This design was run with a modified .lib file in place of the original IHP SG13G2 PDK's. Gate delays, capacitances and power were changed (see the excerpt below), so these are not the results of the original IHP SG13G2. The PDK's .lef, .gds and wire RC files are unchanged.

## config.mk

```make
export PLATFORM = ihp-sg13g2
export DESIGN_NAME = arb_grant_bus_ctrl
export DESIGN_NICKNAME = d
export VERILOG_FILES = /design/src/rtl/arb_pkg.sv /design/src/rtl/arb_beat_counter.sv /design/src/rtl/arb_grant_bus_ctrl.sv
export SDC_FILE = /design/constraint.sdc
export NUM_CORES = 1
export LEC_CHECK = 0
export ABC_AREA = 0
export BUFFER_PORTS_ARGS = -buffer_cell sg13g2_buf_2
export CAP_MARGIN = 20
export CORE_MARGIN = 20
export CORE_UTILIZATION = 40
export DETAILED_ROUTE_END_ITERATION = 10
export LIB_FILES = /design/modified/sg13g2_stdcell_typ_1p20V_25C.lib
export PLACE_DENSITY_LB_ADDON = 0.1
export SLEW_MARGIN = 20
export SYNTH_ARGS = -nofsm -noshare
export SYNTH_HDL_FRONTEND = slang
export SYNTH_SLANG_ARGS = --single-unit
```

## constraint.sdc

```tcl
create_clock -name clk -period 1.02 [get_ports clk]
set_input_delay 0.204 -clock clk [delete_from_list [all_inputs] [get_ports clk]]
set_output_delay 0.204 -clock clk [all_outputs]
set_load 0.005 [all_outputs]
```

## src/rtl/arb_pkg.sv

```systemverilog
// Shared types and helpers for the 2-requester arbiter and its grant/bus stages.
package arb_pkg;

   // Control states of the grant-to-bus burst controller.
   typedef enum logic [1:0] {
      IDLE = 2'd0,
      XFER = 2'd1,
      FIN  = 2'd2
   } state_t;

   // One-hot grant encodings as produced by the arbiter.
   localparam logic [1:0] GNT_NONE = 2'b00;
   localparam logic [1:0] GNT_R0   = 2'b01;
   localparam logic [1:0] GNT_R1   = 2'b10;
   localparam logic [1:0] GNT_BOTH = 2'b11;

   // Limit a requested burst length to the supported maximum; oversize
   // requests are quietly shortened rather than flagged.
   function automatic int unsigned clamp_len(input int unsigned len,
                                             input int unsigned max_burst);
      return (len > max_burst) ? max_burst : len;
   endfunction

endpackage

```

## src/rtl/arb_beat_counter.sv

```systemverilog
// Beat counter for one burst: loads the burst length, advances on each
// accepted beat and flags when the beat on the bus is the final one.
module arb_beat_counter #(
   parameter int LEN_W = 3
) (
   input  logic             clk,
   input  logic             rst,
   input  logic             load,
   input  logic [LEN_W-1:0] len,
   input  logic             accept,
   output logic             last
);

   logic [LEN_W-1:0] cnt_reg;
   logic [LEN_W-1:0] len_reg;

   // Load starts a new burst at beat 0; every accepted beat advances the count.
   always_ff @(posedge clk) begin
      if (!rst) begin
         cnt_reg <= '0;
         len_reg <= '0;
      end else if (load) begin
         cnt_reg <= '0;
         len_reg <= len;
      end else if (accept) begin
         cnt_reg <= cnt_reg + LEN_W'(1);
      end
   end

   // Only meaningful while a non-empty burst is in flight.
   assign last = (cnt_reg == (len_reg - LEN_W'(1)));

endmodule

```

## src/rtl/arb_grant_bus_ctrl.sv

```systemverilog
// Grant-to-bus controller: takes the arbiter's one-hot grant, moves the
// granted requester's data onto the shared target bus as a burst with a
// valid/ready handshake, and pulses per-requester completion.
// LEN_W must be wide enough that 2**LEN_W > MAX_BURST.
module arb_grant_bus_ctrl
   import arb_pkg::*;
#(
   parameter int DATA_W    = 8,
   parameter int MAX_BURST = 4,
   parameter int LEN_W     = 3
) (
   input  logic              clk,
   input  logic              rst,
   input  logic [1:0]        grant,
   input  logic [DATA_W-1:0] req_data0,
   input  logic [DATA_W-1:0] req_data1,
   input  logic [LEN_W-1:0]  req_len0,
   input  logic [LEN_W-1:0]  req_len1,
   output logic              bus_valid,
   output logic [DATA_W-1:0] bus_data,
   input  logic              bus_ready,
   output logic [1:0]        bus_owner,
   output logic [1:0]        done,
   output logic              busy,
   output logic              err
);

   state_t            state_reg;
   logic              bus_valid_reg;
   logic [DATA_W-1:0] bus_data_reg;
   logic [1:0]        bus_owner_reg;
   logic [1:0]        done_reg;
   logic              busy_reg;
   logic              err_reg;

   logic [DATA_W-1:0] req_data_arr [2];
   logic [LEN_W-1:0]  req_len_arr  [2];
   logic [DATA_W-1:0] data_masked  [2];
   logic [LEN_W-1:0]  len_masked   [2];

   logic [1:0]        sel;
   logic [DATA_W-1:0] sel_data;
   logic [LEN_W-1:0]  sel_len;
   logic [LEN_W-1:0]  clamped_len;
   logic              grant_legal;
   logic              load;
   logic              accept;
   logic              last;
   logic              owner_lost;

   assign req_data_arr[0] = req_data0;
   assign req_data_arr[1] = req_data1;
   assign req_len_arr[0]  = req_len0;
   assign req_len_arr[1]  = req_len1;

   // In IDLE the incoming grant picks the source; once a burst is running
   // the captured owner does, so a changing grant cannot redirect the data.
   assign sel = (state_reg == IDLE) ? grant : bus_owner_reg;

   // One-hot AND-OR mux across the requesters.
   genvar gi;
   generate
      for (gi = 0; gi < 2; gi++) begin : g_sel
         assign data_masked[gi] = sel[gi] ? req_data_arr[gi] : '0;
         assign len_masked[gi]  = sel[gi] ? req_len_arr[gi]  : '0;
      end
   endgenerate

   assign sel_data    = data_masked[0] | data_masked[1];
   assign sel_len     = len_masked[0]  | len_masked[1];
   assign clamped_len = LEN_W'(clamp_len(32'(sel_len), MAX_BURST));

   assign grant_legal = (grant == GNT_R0) || (grant == GNT_R1);
   assign load        = (state_reg == IDLE) && grant_legal;
   assign accept      = (state_reg == XFER) && bus_valid_reg && bus_ready;
   assign owner_lost  = (grant != bus_owner_reg);

   arb_beat_counter #(
      .LEN_W (LEN_W)
   ) u_beat_counter (
      .clk    (clk),
      .rst    (rst),
      .load   (load),
      .len    (clamped_len),
      .accept (accept),
      .last   (last)
   );

   // Burst sequencing with every output registered; done/err are one-cycle pulses.
   always_ff @(posedge clk) begin
      if (!rst) begin
         state_reg     <= IDLE;
         bus_valid_reg <= 1'b0;
         bus_data_reg  <= '0;
         bus_owner_reg <= GNT_NONE;
         done_reg      <= GNT_NONE;
         busy_reg      <= 1'b0;
         err_reg       <= 1'b0;
      end else begin
         done_reg <= GNT_NONE;
         err_reg  <= 1'b0;
         case (state_reg)
            IDLE: begin
               if (grant_legal) begin
                  bus_owner_reg <= grant;
                  busy_reg      <= 1'b1;
                  if (clamped_len != '0) begin
                     state_reg     <= XFER;
                     bus_valid_reg <= 1'b1;
                     bus_data_reg  <= sel_data;
                  end else begin
                     // Empty burst: complete straight away without a bus beat.
                     state_reg <= FIN;
                     done_reg  <= grant;
                  end
               end else if (grant == GNT_BOTH) begin
                  err_reg <= 1'b1;
               end
            end
            XFER: begin
               if (accept && last) begin
                  // Final beat wins over a simultaneous grant drop.
                  state_reg     <= FIN;
                  bus_valid_reg <= 1'b0;
                  done_reg      <= bus_owner_reg;
               end else if (owner_lost) begin
                  state_reg     <= FIN;
                  bus_valid_reg <= 1'b0;
                  done_reg      <= bus_owner_reg;
                  err_reg       <= 1'b1;
               end else if (accept) begin
                  bus_data_reg <= sel_data;
               end
            end
            FIN: begin
               state_reg     <= IDLE;
               bus_owner_reg <= GNT_NONE;
               busy_reg      <= 1'b0;
            end
            default: begin
               state_reg     <= IDLE;
               bus_valid_reg <= 1'b0;
               bus_owner_reg <= GNT_NONE;
               busy_reg      <= 1'b0;
            end
         endcase
      end
   end

   assign bus_valid = bus_valid_reg;
   assign bus_data  = bus_data_reg;
   assign bus_owner = bus_owner_reg;
   assign done      = done_reg;
   assign busy      = busy_reg;
   assign err       = err_reg;

endmodule

```

## ihp-sg13g2_excerpts/config.mk

```make
# From ihp-sg13g2/config.mk (excerpt)
# The design's config.mk overrides what is set with ?=.
export DONT_USE_CELLS += \
sg13g2_lgcp_1 \
sg13g2_sighold \
sg13g2_slgcp_1 \
sg13g2_dfrbp_2
export IO_PLACER_V ?= Metal2
export IO_PLACER_H ?= Metal3
export MIN_ROUTING_LAYER    ?= Metal2
export MAX_ROUTING_LAYER    ?= Metal5
```

## ihp-sg13g2_excerpts/tech.lef

```lef
# From ihp-sg13g2/lef/sg13g2_tech.lef (excerpt)
LAYER Metal2
  TYPE ROUTING ;
  DIRECTION VERTICAL ;
  PITCH 0.48 ;
  WIDTH 0.20 ;
END Metal2
LAYER Metal3
  TYPE ROUTING ;
  DIRECTION HORIZONTAL ;
  PITCH 0.42 ;
  WIDTH 0.20 ;
END Metal3
LAYER Metal4
  TYPE ROUTING ;
  DIRECTION VERTICAL ;
  PITCH 0.48 ;
  WIDTH 0.20 ;
END Metal4
LAYER Metal5
  TYPE ROUTING ;
  DIRECTION HORIZONTAL ;
  PITCH 0.42 ;
  WIDTH 0.20 ;
END Metal5
# From ihp-sg13g2/lef/sg13g2_stdcell.lef (excerpt)
SITE CoreSite
  CLASS CORE ;
  SIZE 0.48 BY 3.78 ;
END CoreSite
```

## ihp-sg13g2_excerpts/setRC.tcl

```tcl
# From ihp-sg13g2/setRC.tcl (excerpt)
# Resistance in kohm and capacitance in pF, per um of wire. Final timing uses extracted values instead.
set_layer_rc -layer Metal2 -resistance 2.53519E-03 -capacitance 1.69121E-04
set_layer_rc -layer Metal3 -resistance 1.54329E-03 -capacitance 1.82832E-04
set_layer_rc -layer Metal4 -resistance 6.31424E-04 -capacitance 1.66454E-04
set_layer_rc -layer Metal5 -resistance 6.84051E-04 -capacitance 8.57431E-05
set_wire_rc -signal -resistance 2.07259E-03 -capacitance 1.73072E-04
set_wire_rc -clock -resistance 2.48603E-03 -capacitance 1.44812E-04
```

## ihp-sg13g2_excerpts/modified/cells.lib

```liberty
/* modified .lib (not the original values) */
/* An excerpt, not the whole library; the values are the modified ones that the flow read. It holds,
   for a selection of cell families, the type with the most instances after synthesis of run 1. Some
   cells of the worst setup path after layout of run 1 are included. Some of that path's arcs have
   their delay table, with only the index points near the path's slews and loads. Where several
   tables fit an arc's edges, the slowest sets its delay; tables that set no delay on this path are
   left out. Further tables are examples, with their first few index points only. Other cells,
   attributes and tables are omitted. */
/* /design/modified/sg13g2_stdcell_typ_1p20V_25C.lib (modified) */
library (sg13g2_stdcell_typ_1p20V_25C) {
  delay_model : table_lookup;
  capacitive_load_unit (1,pf);
  leakage_power_unit : "1pW";
  time_unit : "1ns";
  voltage_unit : "1V";
  nom_voltage : 1.2;
  power_lut_template (POWER_7x7ds1) {
    variable_1 : input_transition_time;
    variable_2 : total_output_net_capacitance;
  }
  lu_table_template (TIMING_DELAY_7x7ds1) {
    variable_1 : input_net_transition;
    variable_2 : total_output_net_capacitance;
  }
  power_lut_template (passive_POWER_7x1ds1) {
    variable_1 : input_transition_time;
  }
  cell (sg13g2_a22oi_1) {
    area : 10.8486;
    cell_leakage_power : 137.476;
    pin (Y) {
      direction : "output";
      function : "!((A1*A2)+(B1*B2))";
      timing () {
        related_pin : "A1";
        timing_sense : negative_unate;
        timing_type : combinational;
        cell_rise (TIMING_DELAY_7x7ds1) {
          index_1 ("0.0186, 0.0966, 0.174");
          index_2 ("0.001, 0.0234, 0.039");
          values ( \
            "0.0329859, 0.113185, 0.168202", \
            "0.0500371, 0.133502, 0.188746", \
            "0.0601768, 0.150413, 0.206151" \
          );
        }
      }
      internal_power () {
        related_pin : "B2";
        rise_power (POWER_7x7ds1) {
          index_1 ("0.0186, 0.0966, 0.174");
          index_2 ("0.001, 0.0234, 0.039");
          values ( \
            "0.00183103, 0.00200393, 0.00199558", \
            "0.00164366, 0.00184393, 0.00188668", \
            "0.00168074, 0.0018302, 0.00182416" \
          );
        }
      }
    }
    pin (A1) {
      direction : "input";
      capacitance : 0.00235874;
    }
    pin (A2) {
      direction : "input";
      capacitance : 0.00235272;
    }
    pin (B1) {
      direction : "input";
      capacitance : 0.00230878;
    }
    pin (B2) {
      direction : "input";
      capacitance : 0.0022917;
    }
  }
  cell (sg13g2_and2_1) {
    area : 9.072;
    cell_leakage_power : 134.858;
    pin (X) {
      direction : "output";
      function : "(A*B)";
      timing () {
        related_pin : "A";
        timing_sense : positive_unate;
        timing_type : combinational;
        cell_rise (TIMING_DELAY_7x7ds1) {
          index_1 ("0.0186, 0.0966, 0.174");
          index_2 ("0.001, 0.0234, 0.039");
          values ( \
            "0.0470712, 0.0959082, 0.126937", \
            "0.0699259, 0.119454, 0.150429", \
            "0.0849238, 0.135038, 0.166174" \
          );
        }
      }
    }
    pin (A) {
      direction : "input";
      capacitance : 0.00244086;
    }
    pin (B) {
      direction : "input";
      capacitance : 0.00243468;
    }
  }
  cell (sg13g2_buf_1) {
    area : 7.2576;
    pin (X) {
      direction : "output";
      function : "A";
      timing () {
        related_pin : "A";
        timing_sense : positive_unate;
        timing_type : combinational;
        cell_fall (TIMING_DELAY_7x7ds1) {
          index_1 ("0.0186, 0.0966, 0.174");
          index_2 ("0.039, 0.0648");
          values ( \
            "0.0956586, 0.134113", \
            "0.118647, 0.157132", \
            "0.13301, 0.171597" \
          );
        }
      }
    }
    pin (A) {
      direction : "input";
      capacitance : 0.00194652;
    }
  }
  cell (sg13g2_buf_4) {
    area : 14.5152;
    cell_leakage_power : 448.681;
    pin (X) {
      direction : "output";
      function : "A";
    }
    pin (A) {
      direction : "input";
      capacitance : 0.00318385;
    }
  }
  cell (sg13g2_dfrbpq_1) {
    area : 48.9888;
    cell_leakage_power : 852.562;
    pin (Q) {
      direction : "output";
      function : "IQ";
      timing () {
        related_pin : "CLK";
        timing_sense : non_unate;
        timing_type : rising_edge;
        cell_fall (TIMING_DELAY_7x7ds1) {
          index_1 ("0.0186, 0.0966");
          index_2 ("0.0234, 0.039");
          values ( \
            "0.161021, 0.187673", \
            "0.190077, 0.216834" \
          );
        }
      }
    }
    pin (CLK) {
      direction : "input";
      capacitance : 0.00246502;
      internal_power () {
        rise_power (passive_POWER_7x1ds1) {
          index_1 ("0.0186, 0.0966");
          values ( \
            "0.00839557, 0.00810198" \
          );
        }
      }
    }
    pin (D) {
      direction : "input";
      capacitance : 0.00126346;
    }
    pin (RESET_B) {
      direction : "input";
      capacitance : 0.00452713;
    }
    ff (IQ,IQN) {
      clear : "RESET_B'";
      clocked_on : "CLK";
      next_state : "D";
    }
  }
  cell (sg13g2_inv_1) {
    area : 5.4432;
    cell_leakage_power : 77.4939;
    pin (Y) {
      direction : "output";
      function : "!(A)";
      timing () {
        related_pin : "A";
        timing_sense : negative_unate;
        timing_type : combinational;
        cell_rise (TIMING_DELAY_7x7ds1) {
          index_1 ("0.0186, 0.0966");
          index_2 ("0.001, 0.0234");
          values ( \
            "0.0135727, 0.056032", \
            "0.02629, 0.0840701" \
          );
        }
      }
    }
    pin (A) {
      direction : "input";
      capacitance : 0.0028101;
    }
  }
  cell (sg13g2_mux2_1) {
    area : 18.144;
    cell_leakage_power : 201.998;
    pin (X) {
      direction : "output";
      function : "(!S*A0)+(S*A1)";
      timing () {
        related_pin : "S";
        timing_sense : negative_unate;
        timing_type : combinational;
        when : "(A0 * !A1)";
        cell_rise (TIMING_DELAY_7x7ds1) {
          index_1 ("0.0966, 0.174");
          index_2 ("0.001, 0.0234");
          values ( \
            "0.113136, 0.165839", \
            "0.128875, 0.181559" \
          );
        }
      }
      internal_power () {
        related_pin : "S";
        rise_power (POWER_7x7ds1) {
          index_1 ("0.0186, 0.0966, 0.174");
          index_2 ("0.001, 0.0234");
          values ( \
            "0.00998445, 0.0104031", \
            "0.00988397, 0.0102814", \
            "0.00984965, 0.0101692" \
          );
        }
      }
    }
    pin (A0) {
      direction : "input";
      capacitance : 0.00308641;
    }
    pin (A1) {
      direction : "input";
      capacitance : 0.00320192;
    }
    pin (S) {
      direction : "input";
      capacitance : 0.00560584;
    }
  }
  cell (sg13g2_nand2b_1) {
    area : 9.072;
    cell_leakage_power : 186.496;
    pin (Y) {
      direction : "output";
      function : "!(!A_N*B)";
    }
    pin (A_N) {
      direction : "input";
      capacitance : 0.00244398;
    }
    pin (B) {
      direction : "input";
      capacitance : 0.00329765;
    }
  }
  cell (sg13g2_nand3_1) {
    area : 9.072;
    pin (Y) {
      direction : "output";
      function : "!(A*B*C)";
      timing () {
        related_pin : "C";
        timing_sense : negative_unate;
        timing_type : combinational;
        cell_fall (TIMING_DELAY_7x7ds1) {
          index_1 ("0.0186, 0.0966, 0.174");
          index_2 ("0.001, 0.0234");
          values ( \
            "0.0377197, 0.127059", \
            "0.0547093, 0.147684", \
            "0.0659267, 0.165121" \
          );
        }
      }
    }
    pin (A) {
      direction : "input";
      capacitance : 0.00313895;
    }
    pin (B) {
      direction : "input";
      capacitance : 0.00328034;
    }
    pin (C) {
      direction : "input";
      capacitance : 0.0032473;
    }
  }
  cell (sg13g2_nor2_1) {
    area : 7.2576;
    cell_leakage_power : 92.8743;
    pin (Y) {
      direction : "output";
      function : "!(A+B)";
    }
    pin (A) {
      direction : "input";
      capacitance : 0.00334475;
    }
    pin (B) {
      direction : "input";
      capacitance : 0.00321097;
    }
  }
  cell (sg13g2_nor2_2) {
    area : 10.8864;
    pin (Y) {
      direction : "output";
      function : "!(A+B)";
      timing () {
        related_pin : "A";
        timing_sense : negative_unate;
        timing_type : combinational;
        cell_rise (TIMING_DELAY_7x7ds1) {
          index_1 ("0.0186, 0.0966");
          index_2 ("0.0234, 0.039, 0.0648");
          values ( \
            "0.0754041, 0.107608, 0.160631", \
            "0.0971976, 0.129966, 0.18329" \
          );
        }
      }
    }
    pin (A) {
      direction : "input";
      capacitance : 0.00638365;
    }
    pin (B) {
      direction : "input";
      capacitance : 0.00616475;
    }
  }
  cell (sg13g2_o21ai_1) {
    area : 9.072;
    cell_leakage_power : 181.095;
    pin (Y) {
      direction : "output";
      function : "!((A1+A2)*B1)";
      timing () {
        related_pin : "A1";
        timing_sense : negative_unate;
        timing_type : combinational;
        cell_rise (TIMING_DELAY_7x7ds1) {
          index_1 ("0.0186, 0.0966");
          index_2 ("0.001, 0.0234");
          values ( \
            "0.0487943, 0.163248", \
            "0.0696043, 0.186903" \
          );
        }
      }
    }
    pin (A1) {
      direction : "input";
      capacitance : 0.00259609;
    }
    pin (A2) {
      direction : "input";
      capacitance : 0.00257226;
    }
    pin (B1) {
      direction : "input";
      capacitance : 0.00247142;
    }
  }
  cell (sg13g2_or2_1) {
    area : 9.072;
    cell_leakage_power : 99.9586;
    pin (X) {
      direction : "output";
      function : "(A+B)";
      timing () {
        related_pin : "A";
        timing_sense : positive_unate;
        timing_type : combinational;
        cell_rise (TIMING_DELAY_7x7ds1) {
          index_1 ("0.0186, 0.0966, 0.174");
          index_2 ("0.001, 0.0234, 0.039");
          values ( \
            "0.0479117, 0.10399, 0.140908", \
            "0.0795008, 0.136024, 0.172987", \
            "0.0998725, 0.157134, 0.194063" \
          );
        }
      }
    }
    pin (A) {
      direction : "input";
      capacitance : 0.00254281;
    }
    pin (B) {
      direction : "input";
      capacitance : 0.00236603;
    }
  }
  cell (sg13g2_tiehi) {
    area : 7.2576;
    cell_leakage_power : 53.4208;
    pin (L_HI) {
      direction : "output";
      function : "1";
    }
  }
  cell (sg13g2_xnor2_1) {
    area : 14.5152;
    cell_leakage_power : 329.156;
    pin (Y) {
      direction : "output";
      function : "!(A^B)";
      timing () {
        related_pin : "A";
        timing_sense : non_unate;
        timing_type : combinational;
        cell_rise (TIMING_DELAY_7x7ds1) {
          index_1 ("0.0186, 0.0966");
          index_2 ("0.001, 0.0234, 0.039");
          values ( \
            "0.0489565, 0.167773, 0.248712", \
            "0.073744, 0.196725, 0.277991" \
          );
        }
      }
    }
    pin (A) {
      direction : "input";
      capacitance : 0.00432878;
    }
    pin (B) {
      direction : "input";
      capacitance : 0.003918;
    }
  }
}
```

The following results are with the modified .lib, not the original.
## Yosys cells after proc, flatten, opt, wreduce, memory -nomap -nowiden

Index checks and enable logic that the tools add are counted.

- Output and inout port bits: 15
- Register bits after elaboration: 23
- Word-level logic and storage cells: 79
- Input bits: 27

- Bitwise operators: 5
- $add $sub $neg: 2
- Mux-type cells: 36
- Eq/ne operators: 13
- Order comparisons: 1
- Reductions and logical operators: 13

Operators with widths:

| operator | count |
|---|---|
| $mux W8 | 7 |
| $mux W2 | 10 |
| $pmux W8 S2 | 1 |
| $pmux W2 S2 | 3 |
| $mux W1 | 9 |
| $mux W3 | 3 |
| $ne A2 B2 Y1 const B | 4 |
| $or A8 B8 Y8 | 1 |
| $eq A2 B2 Y1 const B | 3 |
| $reduce_and A6 Y1 | 1 |
| $eq A2 B1 Y1 const B | 2 |
| $logic_and A1 B1 Y1 | 4 |
| $pmux W1 S2 | 2 |
| $reduce_and A2 Y1 | 2 |
| $reduce_and A4 Y1 | 1 |
| $add A3 B1 Y3 const B | 1 |
| $eq A3 B3 Y1 | 1 |
| $gt A3 B3 Y1 const B | 1 |
| $ne A3 B2 Y1 const B | 1 |
| $not A1 Y1 | 3 |
| $or A3 B3 Y3 | 1 |
| $pmux W1 S3 | 1 |
| $reduce_bool A3 Y1 | 1 |
| $sub A3 B1 Y3 const B | 1 |
| other kinds (6) | 6 |

## Longest topological paths before layout

Gate-level depths: netlist of run 1.

- Depth in word-level cells: 10
- Mapped depth: 7
- Depth with buffers taken out: 5

## Cells and area by module

A second synthesis of run 1 with hierarchy kept.

- Cell total of the unflattened synthesis: 152
- Area, all modules: 2584.9 um^2

Modules (own cells, without submodules):

| module | times used | sequential area each (um^2) | cells each | area an instance (um^2) |
|---|---|---|---|---|
| arb_grant_bus_ctrl | 1 | 832.8 | 120 | 2009.8 |
| arb_beat_counter | 1 | 293.9 | 32 | 575.1 |

## Least setup slack after synthesis of run 1

Ideal clock, no wire load.

- Kind: register to register
- Start point: register state_reg[1]
- End point: register bus_data_reg[3], in the netlist bus_data[3]
- Setup slack: 226 ps
- Buffers on the path: 2
- Arrival: 706 ps
- Setup time: 89 ps
- Stages on the path, launching flop included: 8
- Data required time: 931 ps
- Period minus slack after synthesis: 794 ps
- Cell sequence: dfrbpq_1 > buf_8 > nor2_2 > mux2_1 > o21ai_1 > nand3_1 > buf_4 > mux2_1

- Cells in the longest elaborated chain, start to end: 9
- Elaborated cells between the ends (all ways): 28
- Those cells by class: order compare: 1; eq/ne: 6; mux: 12; bitwise: 2; reduce/logical: 7

RTL lines:

| what | RTL line | source |
|---|---|---|
| start: declaration | arb_grant_bus_ctrl.sv:28 | `state_t state_reg;` |
| start signal: assignment | arb_grant_bus_ctrl.sv:92 | `state_reg <= IDLE;` |
| start signal: assignment | arb_grant_bus_ctrl.sv:108 | `state_reg <= XFER;` |
| start signal: assignment | arb_grant_bus_ctrl.sv:113 | `state_reg <= FIN;` |
| $logic_not A2 Y1 | arb_grant_bus_ctrl.sv:58, arb_grant_bus_ctrl.sv:102 |  |
| $mux W2 | arb_grant_bus_ctrl.sv:58 | `assign sel = (state_reg == IDLE) ? grant : bus_owner_reg;` |
| $mux W3 | arb_grant_bus_ctrl.sv:65 | `assign len_masked[gi] = sel[gi] ? req_len_arr[gi] : '0;` |
| $or A3 B3 Y3 | arb_grant_bus_ctrl.sv:70 | `assign sel_len = len_masked[0] \| len_masked[1];` |
| $gt A3 B3 Y1 | arb_pkg.sv:21 | `return (len > max_burst) ? max_burst : len;` |
| $mux W3 | arb_pkg.sv:21 |  |
| $reduce_bool A3 Y1 | arb_grant_bus_ctrl.sv:107 | `if (clamped_len != '0) begin` |
| $ne A2 B1 Y1 (no source line) | n/a |  |
| $reduce_and A6 Y1 (no source line) | n/a |  |
| end signal: assignment | arb_grant_bus_ctrl.sv:110 | `bus_data_reg <= sel_data;` |
| end signal: assignment | arb_grant_bus_ctrl.sv:132 | `bus_data_reg <= sel_data;` |
| end: declaration | arb_grant_bus_ctrl.sv:30 | `logic [DATA_W-1:0] bus_data_reg;` |

Several ways; a longest one is shown, not always the timed one. The select of a mux whose other input is x is not followed.
A chain may end at the register's enable or synchronous reset.

## Final worst setup path of run 1

- Start point: register state_reg[1]
- End point: register bus_data_reg[7], in the netlist bus_data[7]

Same word-level chain as after synthesis.

## The excerpt's cells in the synthesized netlist of run 1

Instances and area:

| library cell | count | total area (um^2) |
|---|---|---|
| dfrbpq_1 | 23 | 1126.7 |
| nor2_1 | 17 | 123.4 |
| a22oi_1 | 14 | 151.9 |
| mux2_1 | 12 | 217.7 |
| o21ai_1 | 10 | 90.7 |
| and2_1 | 9 | 81.6 |
| inv_1 | 9 | 49.0 |
| nand2b_1 | 7 | 63.5 |
| nand3_1 | 7 | 63.5 |
| xnor2_1 | 4 | 58.1 |
| buf_4 | 3 | 43.5 |
| or2_1 | 3 | 27.2 |
| buf_1 | 3 | 21.8 |
| nor2_2 | 1 | 10.9 |
| tiehi | 1 | 7.3 |
| other types (13) | 38 | 408.2 |
| all cells | 161 | 2545.1 |

## Worst setup path after layout of run 1, arc by arc

Loads are pin plus wire capacitance. Wire resistance can move a delay away from a plain table lookup.

- Kind: register to register
- Launch clock arrival: 0.1163 ns

Arc by arc:

| library cell | pins | edges | input wire delay (ns) | slew at the input (ns) | fanout | output load (pF) | arc delay (ns) |
|---|---|---|---|---|---|---|---|
| dfrbpq_1 | CLK -> Q | rise -> fall | 0.0000 | 0.0251 | 7 | 0.0344 | 0.1818 |
| nor2_2 | A -> Y | fall -> rise | 0.0007 | 0.0854 | 5 | 0.0260 | 0.0994 |
| mux2_1 | S -> X | rise -> fall | 0.0003 | 0.0880 | 2 | 0.0092 | 0.1462 |
| o21ai_1 | A1 -> Y | fall -> rise | 0.0001 | 0.0389 | 2 | 0.0077 | 0.0887 |
| nand3_1 | C -> Y | rise -> fall | 0.0001 | 0.0795 | 1 | 0.0032 | 0.0602 |
| buf_1 | A -> X | fall -> fall | 0.0000 | 0.0372 | 8 | 0.0564 | 0.1266 |
| mux2_1 | S -> X | fall -> rise | 0.0007 | 0.1197 | 1 | 0.0023 | 0.1210 |

- Arrival: 0.9421 ns
- Data required time: 1.0500 ns
- Setup slack: 0.1078 ns

The following results are with the modified .lib, not the original.
==> results of run 1 <==
[layout make-up]
cell class	count	area (um2)	area share [%]
Multi-Input combinational cell	118	1232	39.48
Sequential cell	23	1127	36.10
Timing Repair Buffer	54	468.1	15.00
Tie cell	23	166.9	5.349
Clock buffer	5	72.58	2.326
Inverter	9	48.99	1.570
Clock inverter	1	5.443	0.1744
[per-layer routing]
| layer | GRT usage, % | part of all wire (%) |
|---|---|---|
| Metal5 | 0 | 0 |
| Metal4 | 0 | 3.3 |
| Metal3 | 8.047 | 44 |
| Metal2 | 13.70 | 53 |
[cell families after synthesis]
family | count (synthesis)
buffers and inverters | 19
AO/OA/AOI/OAI | 39
other | 1
XOR/XNOR | 7
AND/OR/NAND/NOR | 60
multiplexers | 12
flip-flops | 23
[power breakdown]
group / switching [mW] / internal (mW)
Combinational: 0.222 / 0.202
Sequential: 0.0435 / 1.03
Clock: 0.169 / 0.124
[worst reg2reg max path: cells and delay by family (launching register included)]
kind | cells | stage delay (ps)
buffers and inverters | 1 | 130
AO/OA/AOI/OAI | 1 | 90
multiplexers | 2 | 270
AND/OR/NAND/NOR | 2 | 160
flip-flops | 1 | 180
[stage by stage]
| step | cell area (um2) | util, % | total power, mW | hold slack, ps | cells |
|---|---|---|---|---|---|
| 2_1_floorplan | 2705 | - | 1.381 | 202.3 | 183 |
| 3_3_place_gp | 3043 | 50.82 | 1.498 | 206.2 | 227 |
| 3_5_place_dp | 3043 | 50.82 | 1.505 | 215.2 | 227 |
| 4_1_cts | 3121 | 52.12 | 1.807 | 217.5 | 233 |
| 5_1_grt | 3121 | 52.12 | 1.900 | 221.8 | 233 |
| 6_report | 3121 | 52.12 | 1.787 | 216.2 | 233 |
[how the worst min path moves through the flow]
stage                     start                        end  slack, ps  cells past startpoint
finish                     busy                       busy        220                      2
CTS                 req_len1[0]  u_beat_counter.len_reg[0]        220                      3
global placement           busy                       busy        210                      2
floorplan                  busy                       busy        200                      2
global route        req_len1[0]  u_beat_counter.len_reg[0]        220                      3
detailed placement         busy                       busy        220                      2
[synth_stat cells]
library cell	n	area share, %
dfrbpq_1	23	44
nor2_1	17	4.8
a22oi_1	14	6.0
a21oi_1	13	4.6
mux2_1	12	8.6
o21ai_1	10	3.6
and2_1	9	3.2
inv_1	9	1.9
nand2b_1	7	2.5
nand3_1	7	2.5
nand2_1	5	1.4
xnor2_1	4	2.3
buf_1	3	0.86
buf_4	3	1.7
nor2b_1	3	1.1
nor4_1	3	1.3
or2_1	3	1.1
xor2_1	3	1.7
and3_1	2	1.0
buf_2	2	0.71
buf_8	2	1.9
a21o_1	1	0.50
a221oi_1	1	0.57
nand4_1	1	0.43
nor2_2	1	0.43
nor3_1	1	0.36
or3_1	1	0.50
tiehi	1	0.29
==> run_results.csv, run 1 <==
group,metric,value,unit
yosys,ys_seq_elements,23,
worst_setup_path,cp.buffers_inverters,1,
power_and_ir_drop,vdd_drop_max,3.903,mV
floorplan,dieWidth,119.8,um
final_layout,largest_reg_flops,8,
global_routing,grt_pass1_vias,1362,
floorplan,initial_core_util,42.52,%
final_layout,drive_above_1_share,20.60,%
clocking,postCtsSetupRepairBufs,0,
route,drtAntennaViolNets,0,
worst_setup_path,ff2ff_setup_slack,110,ps
clocking,insertion_delay,120,ps
power_and_ir_drop,power.leakage,191.6,nW
route,wl,5.045,mm
yosys,postSynthCellCount,161,
worst_setup_path,cp_slowest_stage_delay,180,ps
worst_setup_path,worstReg2RegEnd,"bus_data[7]",
sta,setup_ws,107.9,ps
global_routing,grt_pass1_wl,8.323,mm
worst_setup_path,worstRegToRegCells,6,
yosys,syn_area,2546,um2
yosys,synth_xor_area_share,3.992,%
worst_setup_path,worst_path_most_repeated_cell,"mux2_1",
yosys,synthMuxAreaShare,8.555,%
worst_setup_path,path_class,"reg -> reg",
worst_setup_path,path_max_fanout,8,
final_layout,layout_common_cells,"buf_2 (42), dfrbpq_1 (23), tiehi (23)",
place,gp_congestion,0.5100,
yosys,synth_warnings,1,
global_routing,grt_start_max_net_pins,9,
clocking,cts_buffer_depth,2,
route,wire_per_inst,21.65,um
clocking,cts_made_buffers,5,
worst_setup_path,endpoint,"bus_data[7]",
place,io_buffers,41,
sta,hold_viol_final,0,
sta,fmax,1096,MHz
place,dp_hpwl,4.206,mm
final_layout,layout.nets,261,
sta,finClkSkew,3.279,ps
route,drt_iter0_markers,36,
global_routing,grt_overflow,0,
sta,worst_pin_slew,159.1,ps
sta,slew_headroom,93.66,%
clocking,clkTransAtPathRegs,30,ps
worst_setup_path,worstPathArrival,940,ps
worst_setup_path,crit_path_start,"state_reg[1]",
yosys,synth_comb_area_leader,"simple AND/OR/NAND/NOR gates",
route,drc,0,
route,wl_metal3,2.215,mm
floorplan,core_area,5988,um2
floorplan,io_pins,42,
route,num_vias,1267,
route,drtPass1Iterations,4,
route,drt-vias-per-instance,5.438,
worst_setup_path,path_cells,"nor2_2 -> mux2_1 -> o21ai_1 -> nand3_1 -> buf_1 -> mux2_1",
worst_setup_path,cp_slowest_cell,"dfrbpq_1",
worst_setup_path,regToRegStartpoint,"state_reg[1]",
yosys,synth_simple_gate_area_share,20.60,%
route,routedLengthmetal2,2.665,mm
sta,min_period,912.1,ps
sta,drv_fanout,0,
yosys,ys_seq_area_share,44.27,%
sta,slew_viol_final,0,
worst_setup_path,start_kind,"flop",
yosys,yosys.cell_types.count,28,
clocking,post_cts_resized,0,
sta,fin_crit_sh,89.43,%
job,cap_viol_max_count,0,
final_layout,num_antenna_cells,0,
floorplan,std_cell_rows,20,
final_layout,fillers,362,
yosys,synth.avg_cell_area,15.81,um2
worst_setup_path,cpLargestDelayFamily,"multiplexers",
sta,tns,0,ps
clocking,cts_root_buf,"buf_4",
floorplan,die_area,14350,um2
final_layout,area_growth,22.59,%
floorplan,taps,0,
worst_setup_path,path_depth,6,
power_and_ir_drop,power_density,572.6,nW/um2
clocking,ctsHoldBuffers,0,
clocking,h-tree-depth,2,
worst_setup_path,end_kind,"flop",
route,route.metal4.wl,165,um
sta,rsz0062_at_grt,"false",
yosys,synth_compound_area_share,15.24,%
place,place_ws,67.92,ps
final_layout,final_common_cell,"buf_2",
global_routing,grt_use_total,5.255,%
clocking,cts_tree,"built",
global_routing,antenna_found_initial,0,
worst_setup_path,cp.required,1050,ps
status,status,"finished, final reports clean",
clocking,clock-sinks,23,
min_path,hold_path.class,"reg -> reg",
floorplan,die_y,119.8,um
sta,setup_viol_count_final,0,
No activity file was read; power rests on OpenSTA's default activity.
==> run 2: changes to the inputs <==
--- a/config.mk
+++ b/config.mk
@@ -5,7 +5,7 @@
 export SDC_FILE = /design/constraint.sdc
 export NUM_CORES = 1
 export LEC_CHECK = 0
-export ABC_AREA = 0
+export ABC_AREA = 1
 export BUFFER_PORTS_ARGS = -buffer_cell sg13g2_buf_2
 export CAP_MARGIN = 20
 export CORE_MARGIN = 20
The following results are with the modified .lib, not the original.
==> run 2 against run 1 <==
  * Setup slack improved by 21 ps
  * Maximum frequency rose by 2.4%
  * Synthesized area fell by 0.29%
  * Final cell count rose by 9.0%
  * Highest routed layer unchanged
==> run_results.csv, run 2 <==
group,metric,value,unit
clocking,cts_made_buffers,5,
sta,slew_headroom,94.55,%
global_routing,grt_overflow,0,
global_routing,grt_pass1_vias,1325,
clocking,cts_root_buf,"buf_4",
yosys,synth.avg_cell_area,13.87,um2
yosys,postSynthCellCount,183,
sta,drv_fanout,0,
clocking,clkTransAtPathRegs,30,ps
final_layout,fillers,380,
sta,min_period,891.1,ps
floorplan,dieWidth,119.7,um
worst_setup_path,path_class,"reg -> reg",
worst_setup_path,start_kind,"flop",
route,drtPass1Iterations,4,
route,drt-vias-per-instance,4.933,
clocking,insertion_delay,120,ps
power_and_ir_drop,power.leakage,189.5,nW
yosys,ys_top_cells_by_count,"nand2_1 (41), dfrbpq_1 (23), inv_1 (23), a21oi_1 (17), nor2_1 (14)",
final_layout,num_antenna_cells,0,
floorplan,die_area,14320,um2
clocking,postCtsSetupRepairBufs,0,
min_path,min_to,"state_reg[1]",
sta,rsz0062_at_grt,"false",
global_routing,antenna_found_initial,0,
floorplan,io_pins,42,
final_layout,layout.nets,282,
place,io_buffers,41,
yosys,synth_top_area_share,44.39,%
final_layout,register_area,1127,um2
worst_setup_path,cp_slowest_cell,"dfrbpq_1",
route,num_vias,1253,
yosys,ys.flop_type,"dfrbpq_1",
power_and_ir_drop,power_density,596.8,nW/um2
place,gp_congestion,0.5535,
yosys,ys_seq_area_share,44.39,%
worst_setup_path,end_kind,"flop",
clocking,clock-sinks,23,
final_layout,drive_above_1_share,27.17,%
worst_setup_path,path_cells,"nor2_2 -> buf_1 -> nand2_2 -> inv_1 -> o21ai_1 -> a21oi_2 -> nand2_2 -> nand2_1 -> a21oi_2",
sta,worst_pin_slew,136.7,ps
global_routing,grt_start_max_net_pins,9,
min_path,hold_path_depth,3,
sta,fmax,1122,MHz
min_path,hold_path.class,"in -> reg",
sta,hold_viol_final,0,
sta,tns,0,ps
yosys,synthTopCellsByArea,"dfrbpq_1 (44%), nand2_1 (12%), a21oi_2 (6.3%)",
place,dp_hpwl,4.155,mm
min_path,hold_start,"rst",
final_layout,multiInputGateArea,1188,um2
final_layout,stdcell_area,3130,um2
floorplan,std_cell_rows,20,
yosys,yosys.cell_types.count,23,
worst_setup_path,ff2ff_setup_slack,130,ps
floorplan,taps,0,
yosys,ys_seq_elements,23,
sta,finClkSkew,2.878,ps
worst_setup_path,cp_slowest_stage_delay,180,ps
sta,setup_viol_count_final,0,
place,post_dp_cell_area,3052,um2
final_layout,layout_common_cells,"nand2_1 (41), buf_2 (41), inv_1 (24)",
global_routing,grt_use_total,4.885,%
route,wire_per_inst,19.16,um
sta,fin_crit_sh,87.36,%
yosys,synth_area_leader_cell,"dfrbpq_1",
yosys,synth_most_common_cell,"nand2_1",
final_layout,largest_reg_flops,8,
clocking,cts_tree,"built",
power_and_ir_drop,total_power,1.868,mW
sta,slew_viol_final,0,
worst_setup_path,worstReg2RegEnd,"bus_data[6]",
route,wl,4.866,mm
floorplan,initial_core_util,42.39,%
clocking,h-tree-depth,2,
route,drtAntennaViolNets,0,
global_routing,grt_pass1_wl,7.632,mm
yosys,syn_area,2538,um2
worst_setup_path,path_max_fanout,8,
power_and_ir_drop,vdd_drop_max,4.814,mV
worst_setup_path,worstRegToRegCells,9,
worst_setup_path,worstPathArrival,920,ps
route,drc,0,
job,cap_viol_max_count,0,
route,drt_iter0_markers,25,
worst_setup_path,cpLargestDelayFamily,"simple AND/OR/NAND/NOR gates",
status,status,"finished, final reports clean",
worst_setup_path,regToRegStartpoint,"state_reg[1]",
floorplan,die_y,119.7,um
worst_setup_path,cp.required,1050,ps
floorplan,core_area,5988,um2
clocking,ctsHoldBuffers,0,
worst_setup_path,cp.buffers_inverters,2,
clocking,cts_buffer_depth,2,
clocking,post_cts_resized,0,
final_layout,area_growth,23.30,%
yosys,synth_warnings,1,
-- run 2: cell count changes after synthesis, moves of 8 or more --
| cell | previous run | this run |
|---|---|---|
| nand2_1 | 5 | 41 |
| a21oi_2 | 0 | 11 |
| inv_1 | 9 | 23 |
| and2_1 | 9 | 1 |
| mux2_1 | 12 | 0 |
| a22oi_1 | 14 | 2 |
-- run 2: worst max-delay path by stage --
stage                  from           to  slack [ps]  cells past startpoint
2_1_floorplan      grant[1]  bus_data[0]         220                     10
3_3_place_gp       grant[1]  bus_data[1]          90                      9
3_5_place_dp       grant[1]  bus_data[4]          60                      9
4_1_cts        state_reg[1]  bus_data[2]         120                      9
5_1_grt        state_reg[1]  bus_data[3]          50                      9
6_report       state_reg[1]  bus_data[6]         130                      9
-- run 2: metrics by stage --
| step | util, % | std cells | setup WS (ps) | hold WS [ps] |
|---|---|---|---|---|
| 5_1_grt | 52.27 | 254 | 46.63 | 202.0 |
| 3_5_place_dp | 50.97 | 248 | 59.99 | 205.1 |
| 2_1_floorplan | - | 205 | 222.8 | 199.8 |
| 4_1_cts | 52.27 | 254 | 124.9 | 191.8 |
| 6_report | 52.27 | 254 | 128.9 | 197.9 |
| 3_3_place_gp | 50.97 | 248 | 94.75 | 203.8 |
-- run 2: report_power, final --
group,internal (mW),switching (mW),total [mW]
combinational,0.177,0.316,0.494
sequential,1.03,0.0438,1.08
clock,0.124,0.173,0.297
-- run 2: metal layers --
layer	vias up	global-route usage, %	routed length, um
Metal5	-	0	0
Metal4	0	0	23
Metal3	8	8.553	2351
Metal2	520	11.30	2491
Metal1	725	-	-
-- run 2: cell families (layout without fill, tap and decap cells) --
| group | Yosys count | count (layout) | share of synthesized area [%] |
|---|---|---|---|
| compound gates | 41 | 41 | 17.30 |
| simple gates | 82 | 82 | 26.09 |
| other cells | 1 | 23 | 0.2859 |
| flops | 23 | 23 | 44.39 |
| xor+xnor | 6 | 6 | 3.431 |
| buf+inv | 30 | 79 | 8.506 |
-- run 2: area by class of cell --
cell class | instances | area share (%)
inverter | 26 | 4.928
multi-input combinational | 129 | 37.97
tie | 23 | 5.333
clock inverter | 1 | 0.1739
timing repair buffer | 47 | 13.28
sequential | 23 | 36.00
clock buffer | 5 | 2.319
-- run 2: worst register-to-register path, stage delays in order (launching register included) --
cell      delay (ps)
dfrbpq_1         180
nor2_2           110
buf_1             90
nand2_2           50
inv_1             50
o21ai_1           50
a21oi_2          100
nand2_2          110
nand2_1           40
a21oi_2           30
==> run 3: changes to the inputs <==
--- a/config.mk
+++ b/config.mk
@@ -13,7 +13,8 @@
 export DETAILED_ROUTE_END_ITERATION = 10
 export LIB_FILES = /design/modified/sg13g2_stdcell_typ_1p20V_25C.lib
 export PLACE_DENSITY_LB_ADDON = 0.1
-export SLEW_MARGIN = 20
+export SLEW_MARGIN = 15
 export SYNTH_ARGS = -nofsm -noshare
 export SYNTH_HDL_FRONTEND = slang
+export SYNTH_HIERARCHICAL = 1
 export SYNTH_SLANG_ARGS = --single-unit
The following results are with the modified .lib, not the original.
==> run 3 against run 2 <==
  * Flip-flop and latch count did not move
  * Critical endpoint is now bus_data[1]
  * Final area rose by 3.0%
  * Critical path type unchanged
  * Non-clock buffer count did not move
  * Count of clock-buffer cells in the layout did not move
==> run_results.csv, run 3 <==
group,metric,value,unit
clocking,cts_buffer_depth,2,
final_layout,final_common_cell,"nand2_1",
place,post_dp_cell_area,3146,um2
worst_setup_path,end_kind,"flop",
floorplan,std_cell_rows,20,
global_routing,grt_start_max_net_pins,9,
sta,tns,0,ps
power_and_ir_drop,switching_share,27.04,%
worst_setup_path,ff2ff_setup_slack,140,ps
place,place_inst,263,
yosys,synth_area_leader_cell,"dfrbpq_1",
clocking,insertion_delay,120,ps
floorplan,die_y,120.5,um
final_layout,num_antenna_cells,0,
final_layout,layout_common_cells,"nand2_1 (47), buf_2 (41), inv_1 (26)",
route,num_vias,1327,
yosys,synth.avg_cell_area,13.16,um2
final_layout,stdcell_count,269,
worst_setup_path,cp_slowest_stage_delay,190,ps
sta,slew_headroom,94.61,%
sta,timing.hold.ws,209.1,ps
sta,slew_viol_final,0,
floorplan,initial_core_util,42.78,%
sta,rsz0062_at_grt,"false",
yosys,synthTopCellsByArea,"dfrbpq_1 (43%), nand2_1 (13%), a21oi_1 (7.7%)",
clocking,cts_tree,"built",
final_layout,layout.nets,297,
yosys,synth_top_area_share,43.46,%
sta,setup_viol_count_final,0,
floorplan,die_area,14520,um2
sta,hold_viol_final,0,
place,io_buffers,41,
route,drt_iter0_markers,25,
worst_setup_path,crit_path_start,"state_reg[1]",
power_and_ir_drop,power_frac_seq,59.5,%
clocking,postCtsSetupRepairBufs,0,
final_layout,stdcell_area,3224,um2
power_and_ir_drop,combPwrFrac,23.8,%
worst_setup_path,path_cells,"nor2_2 -> nand2_1 -> nand2_2 -> a21oi_2 -> nand3_1 -> nor2_2 -> inv_4 -> buf_1 -> nand3_1 -> a21oi_1",
job,cap_viol_max_count,0,
floorplan,io_pins,42,
route,drc,0,
yosys,synth_most_common_cell,"nand2_1",
status,status,"finished, final reports clean",
route,drtPass1Iterations,4,
worst_setup_path,cp.required,1050,ps
global_routing,grt_overflow,0,
final_layout,largest_reg_flops,8,
route,drtAntennaViolNets,0,
place,gp_congestion,0.5420,
worst_setup_path,path_class,"reg -> reg",
floorplan,taps,0,
worst_setup_path,cp_slowest_cell,"dfrbpq_1",
min_path,min_to,"state_reg[1]",
worst_setup_path,worstPathArrival,920,ps
worst_setup_path,worstReg2RegEnd,"bus_data[1]",
power_and_ir_drop,power_density,548.5,nW/um2
min_path,hold_path_depth,3,
floorplan,core_area,6060,um2
clocking,clock-sinks,23,
min_path,hold_start,"rst",
clocking,cts_made_buffers,5,
min_path,hold_path.class,"in -> reg",
route,wire_per_inst,18.44,um
power_and_ir_drop,p_int,1.290,mW
yosys,ys.flop_type,"dfrbpq_1",
route,drt-vias-per-instance,4.933,
yosys,synth_warnings,4,
sta,finClkSkew,1.661,ps
global_routing,grt_pass1_vias,1414,
power_and_ir_drop,power.leakage,190.7,nW
final_layout,drive_above_1_share,27.51,%
sta,min_period,883.4,ps
clocking,h-tree-depth,2,
clocking,cts_root_buf,"buf_4",
global_routing,antenna_found_initial,0,
yosys,yosys.cell_types.count,21,
global_routing,grt_use_total,5.062,%
worst_setup_path,worstRegToRegCells,10,
worst_setup_path,path_max_fanout,8,
place,dp_hpwl,4.249,mm
floorplan,dieWidth,120.5,um
yosys,ys_top_cells_by_count,"nand2_1 (47), inv_1 (25), dfrbpq_1 (23), a21oi_1 (22), nand3_1 (16)",
sta,fin_crit_sh,86.60,%
worst_setup_path,regToRegStartpoint,"state_reg[1]",
clocking,clkTransAtPathRegs,30,ps
yosys,postSynthCellCount,197,
power_and_ir_drop,switchingPower,0.4782,mW
sta,fmax,1132,MHz
power_and_ir_drop,clockPowerShare,16.7,%
yosys,ys_seq_elements,23,
sta,drv_fanout,0,
sta,worst_pin_slew,135.2,ps
clocking,ctsHoldBuffers,0,
yosys,ys_seq_area_share,43.46,%
yosys,syn_area,2593,um2
power_and_ir_drop,vdd_drop_max,5.578,mV
global_routing,grt_pass1_wl,8.114,mm
worst_setup_path,start_kind,"flop",
final_layout,area_growth,24.35,%
route,wl,4.961,mm
clocking,post_cts_resized,0,
[run 3: cell types whose count changed in the layout (fill, tap and decap cells not counted), moves of 3 or more]
| cell | before | now |
|---|---|---|
| a21oi_1 | 17 | 22 |
| nand3_1 | 12 | 16 |
| nor2_1 | 14 | 11 |
| inv_2 | 1 | 4 |
| nor2_2 | 2 | 5 |
| a21oi_2 | 11 | 8 |
| nand2_1 | 41 | 47 |
| xnor2_1 | 5 | 0 |
[run 3: area by class of cell]
cell class | count | area [um2]
multi-input combinational | 138 | 1232
inverter | 32 | 205.0
fill | 380 | 2836
tie | 23 | 166.9
timing repair buffer | 47 | 415.5
sequential | 23 | 1127
clock buffer | 5 | 72.58
clock inverter | 1 | 5.443
[run 3: routing by layer]
metal	wire (um)	global-route usage, %
Metal2	2500	11.24
Metal3	2436	9.216
Metal4	23	0
Metal5	0	0
[run 3: critical path: cells and delay by family, from the launching register on]
| family | cells | cell delay [ps] |
|---|---|---|
| flops | 1 | 190 |
| compound gates | 2 | 80 |
| buf+inv | 2 | 130 |
| simple gates | 6 | 400 |
[run 3: power groups by stage]
stage / sequential, mW / clock, mW / combinational, mW
2_1_floorplan: 1.05 / 0 / 0.283
3_3_place_gp: 1.06 / 0 / 0.428
3_5_place_dp: 1.06 / 0 / 0.426
4_1_cts: 1.05 / 0.313 / 0.428
5_1_grt: 1.06 / 0.350 / 0.488
6_report: 1.05 / 0.295 / 0.421
[run 3: how the worst max path moves through the flow]
stage                             end  slack (ps)  cells past startpoint
after floorplan           bus_data[2]         250                     10
after global placement    bus_data[1]         120                     10
after detailed placement  bus_data[0]         120                     10
after CTS                 bus_data[0]         130                     10
after global routing      bus_data[0]          50                     10
final                     bus_data[1]         140                     10
[run 3: through the flow]
step	util, %	power, mW	setup WS [ps]
3_3_place_gp	51.92	1.487	124.9
5_1_grt	53.20	1.896	52.44
6_report	53.20	1.769	136.6
4_1_cts	53.20	1.794	132.7
3_5_place_dp	51.92	1.487	119.3
2_1_floorplan	-	1.338	248.8
[run 3: logic make-up (layout without fill, tap and decap cells)]
family	Yosys count	after routing	synth area share [%]
AND/OR/NAND/NOR	94	94	30.02
flip-flops	23	23	43.46
other	2	23	0.5598
AO/OA/AOI/OAI	42	42	16.38
buffers and inverters	34	85	8.467
XOR/XNOR	2	2	1.120
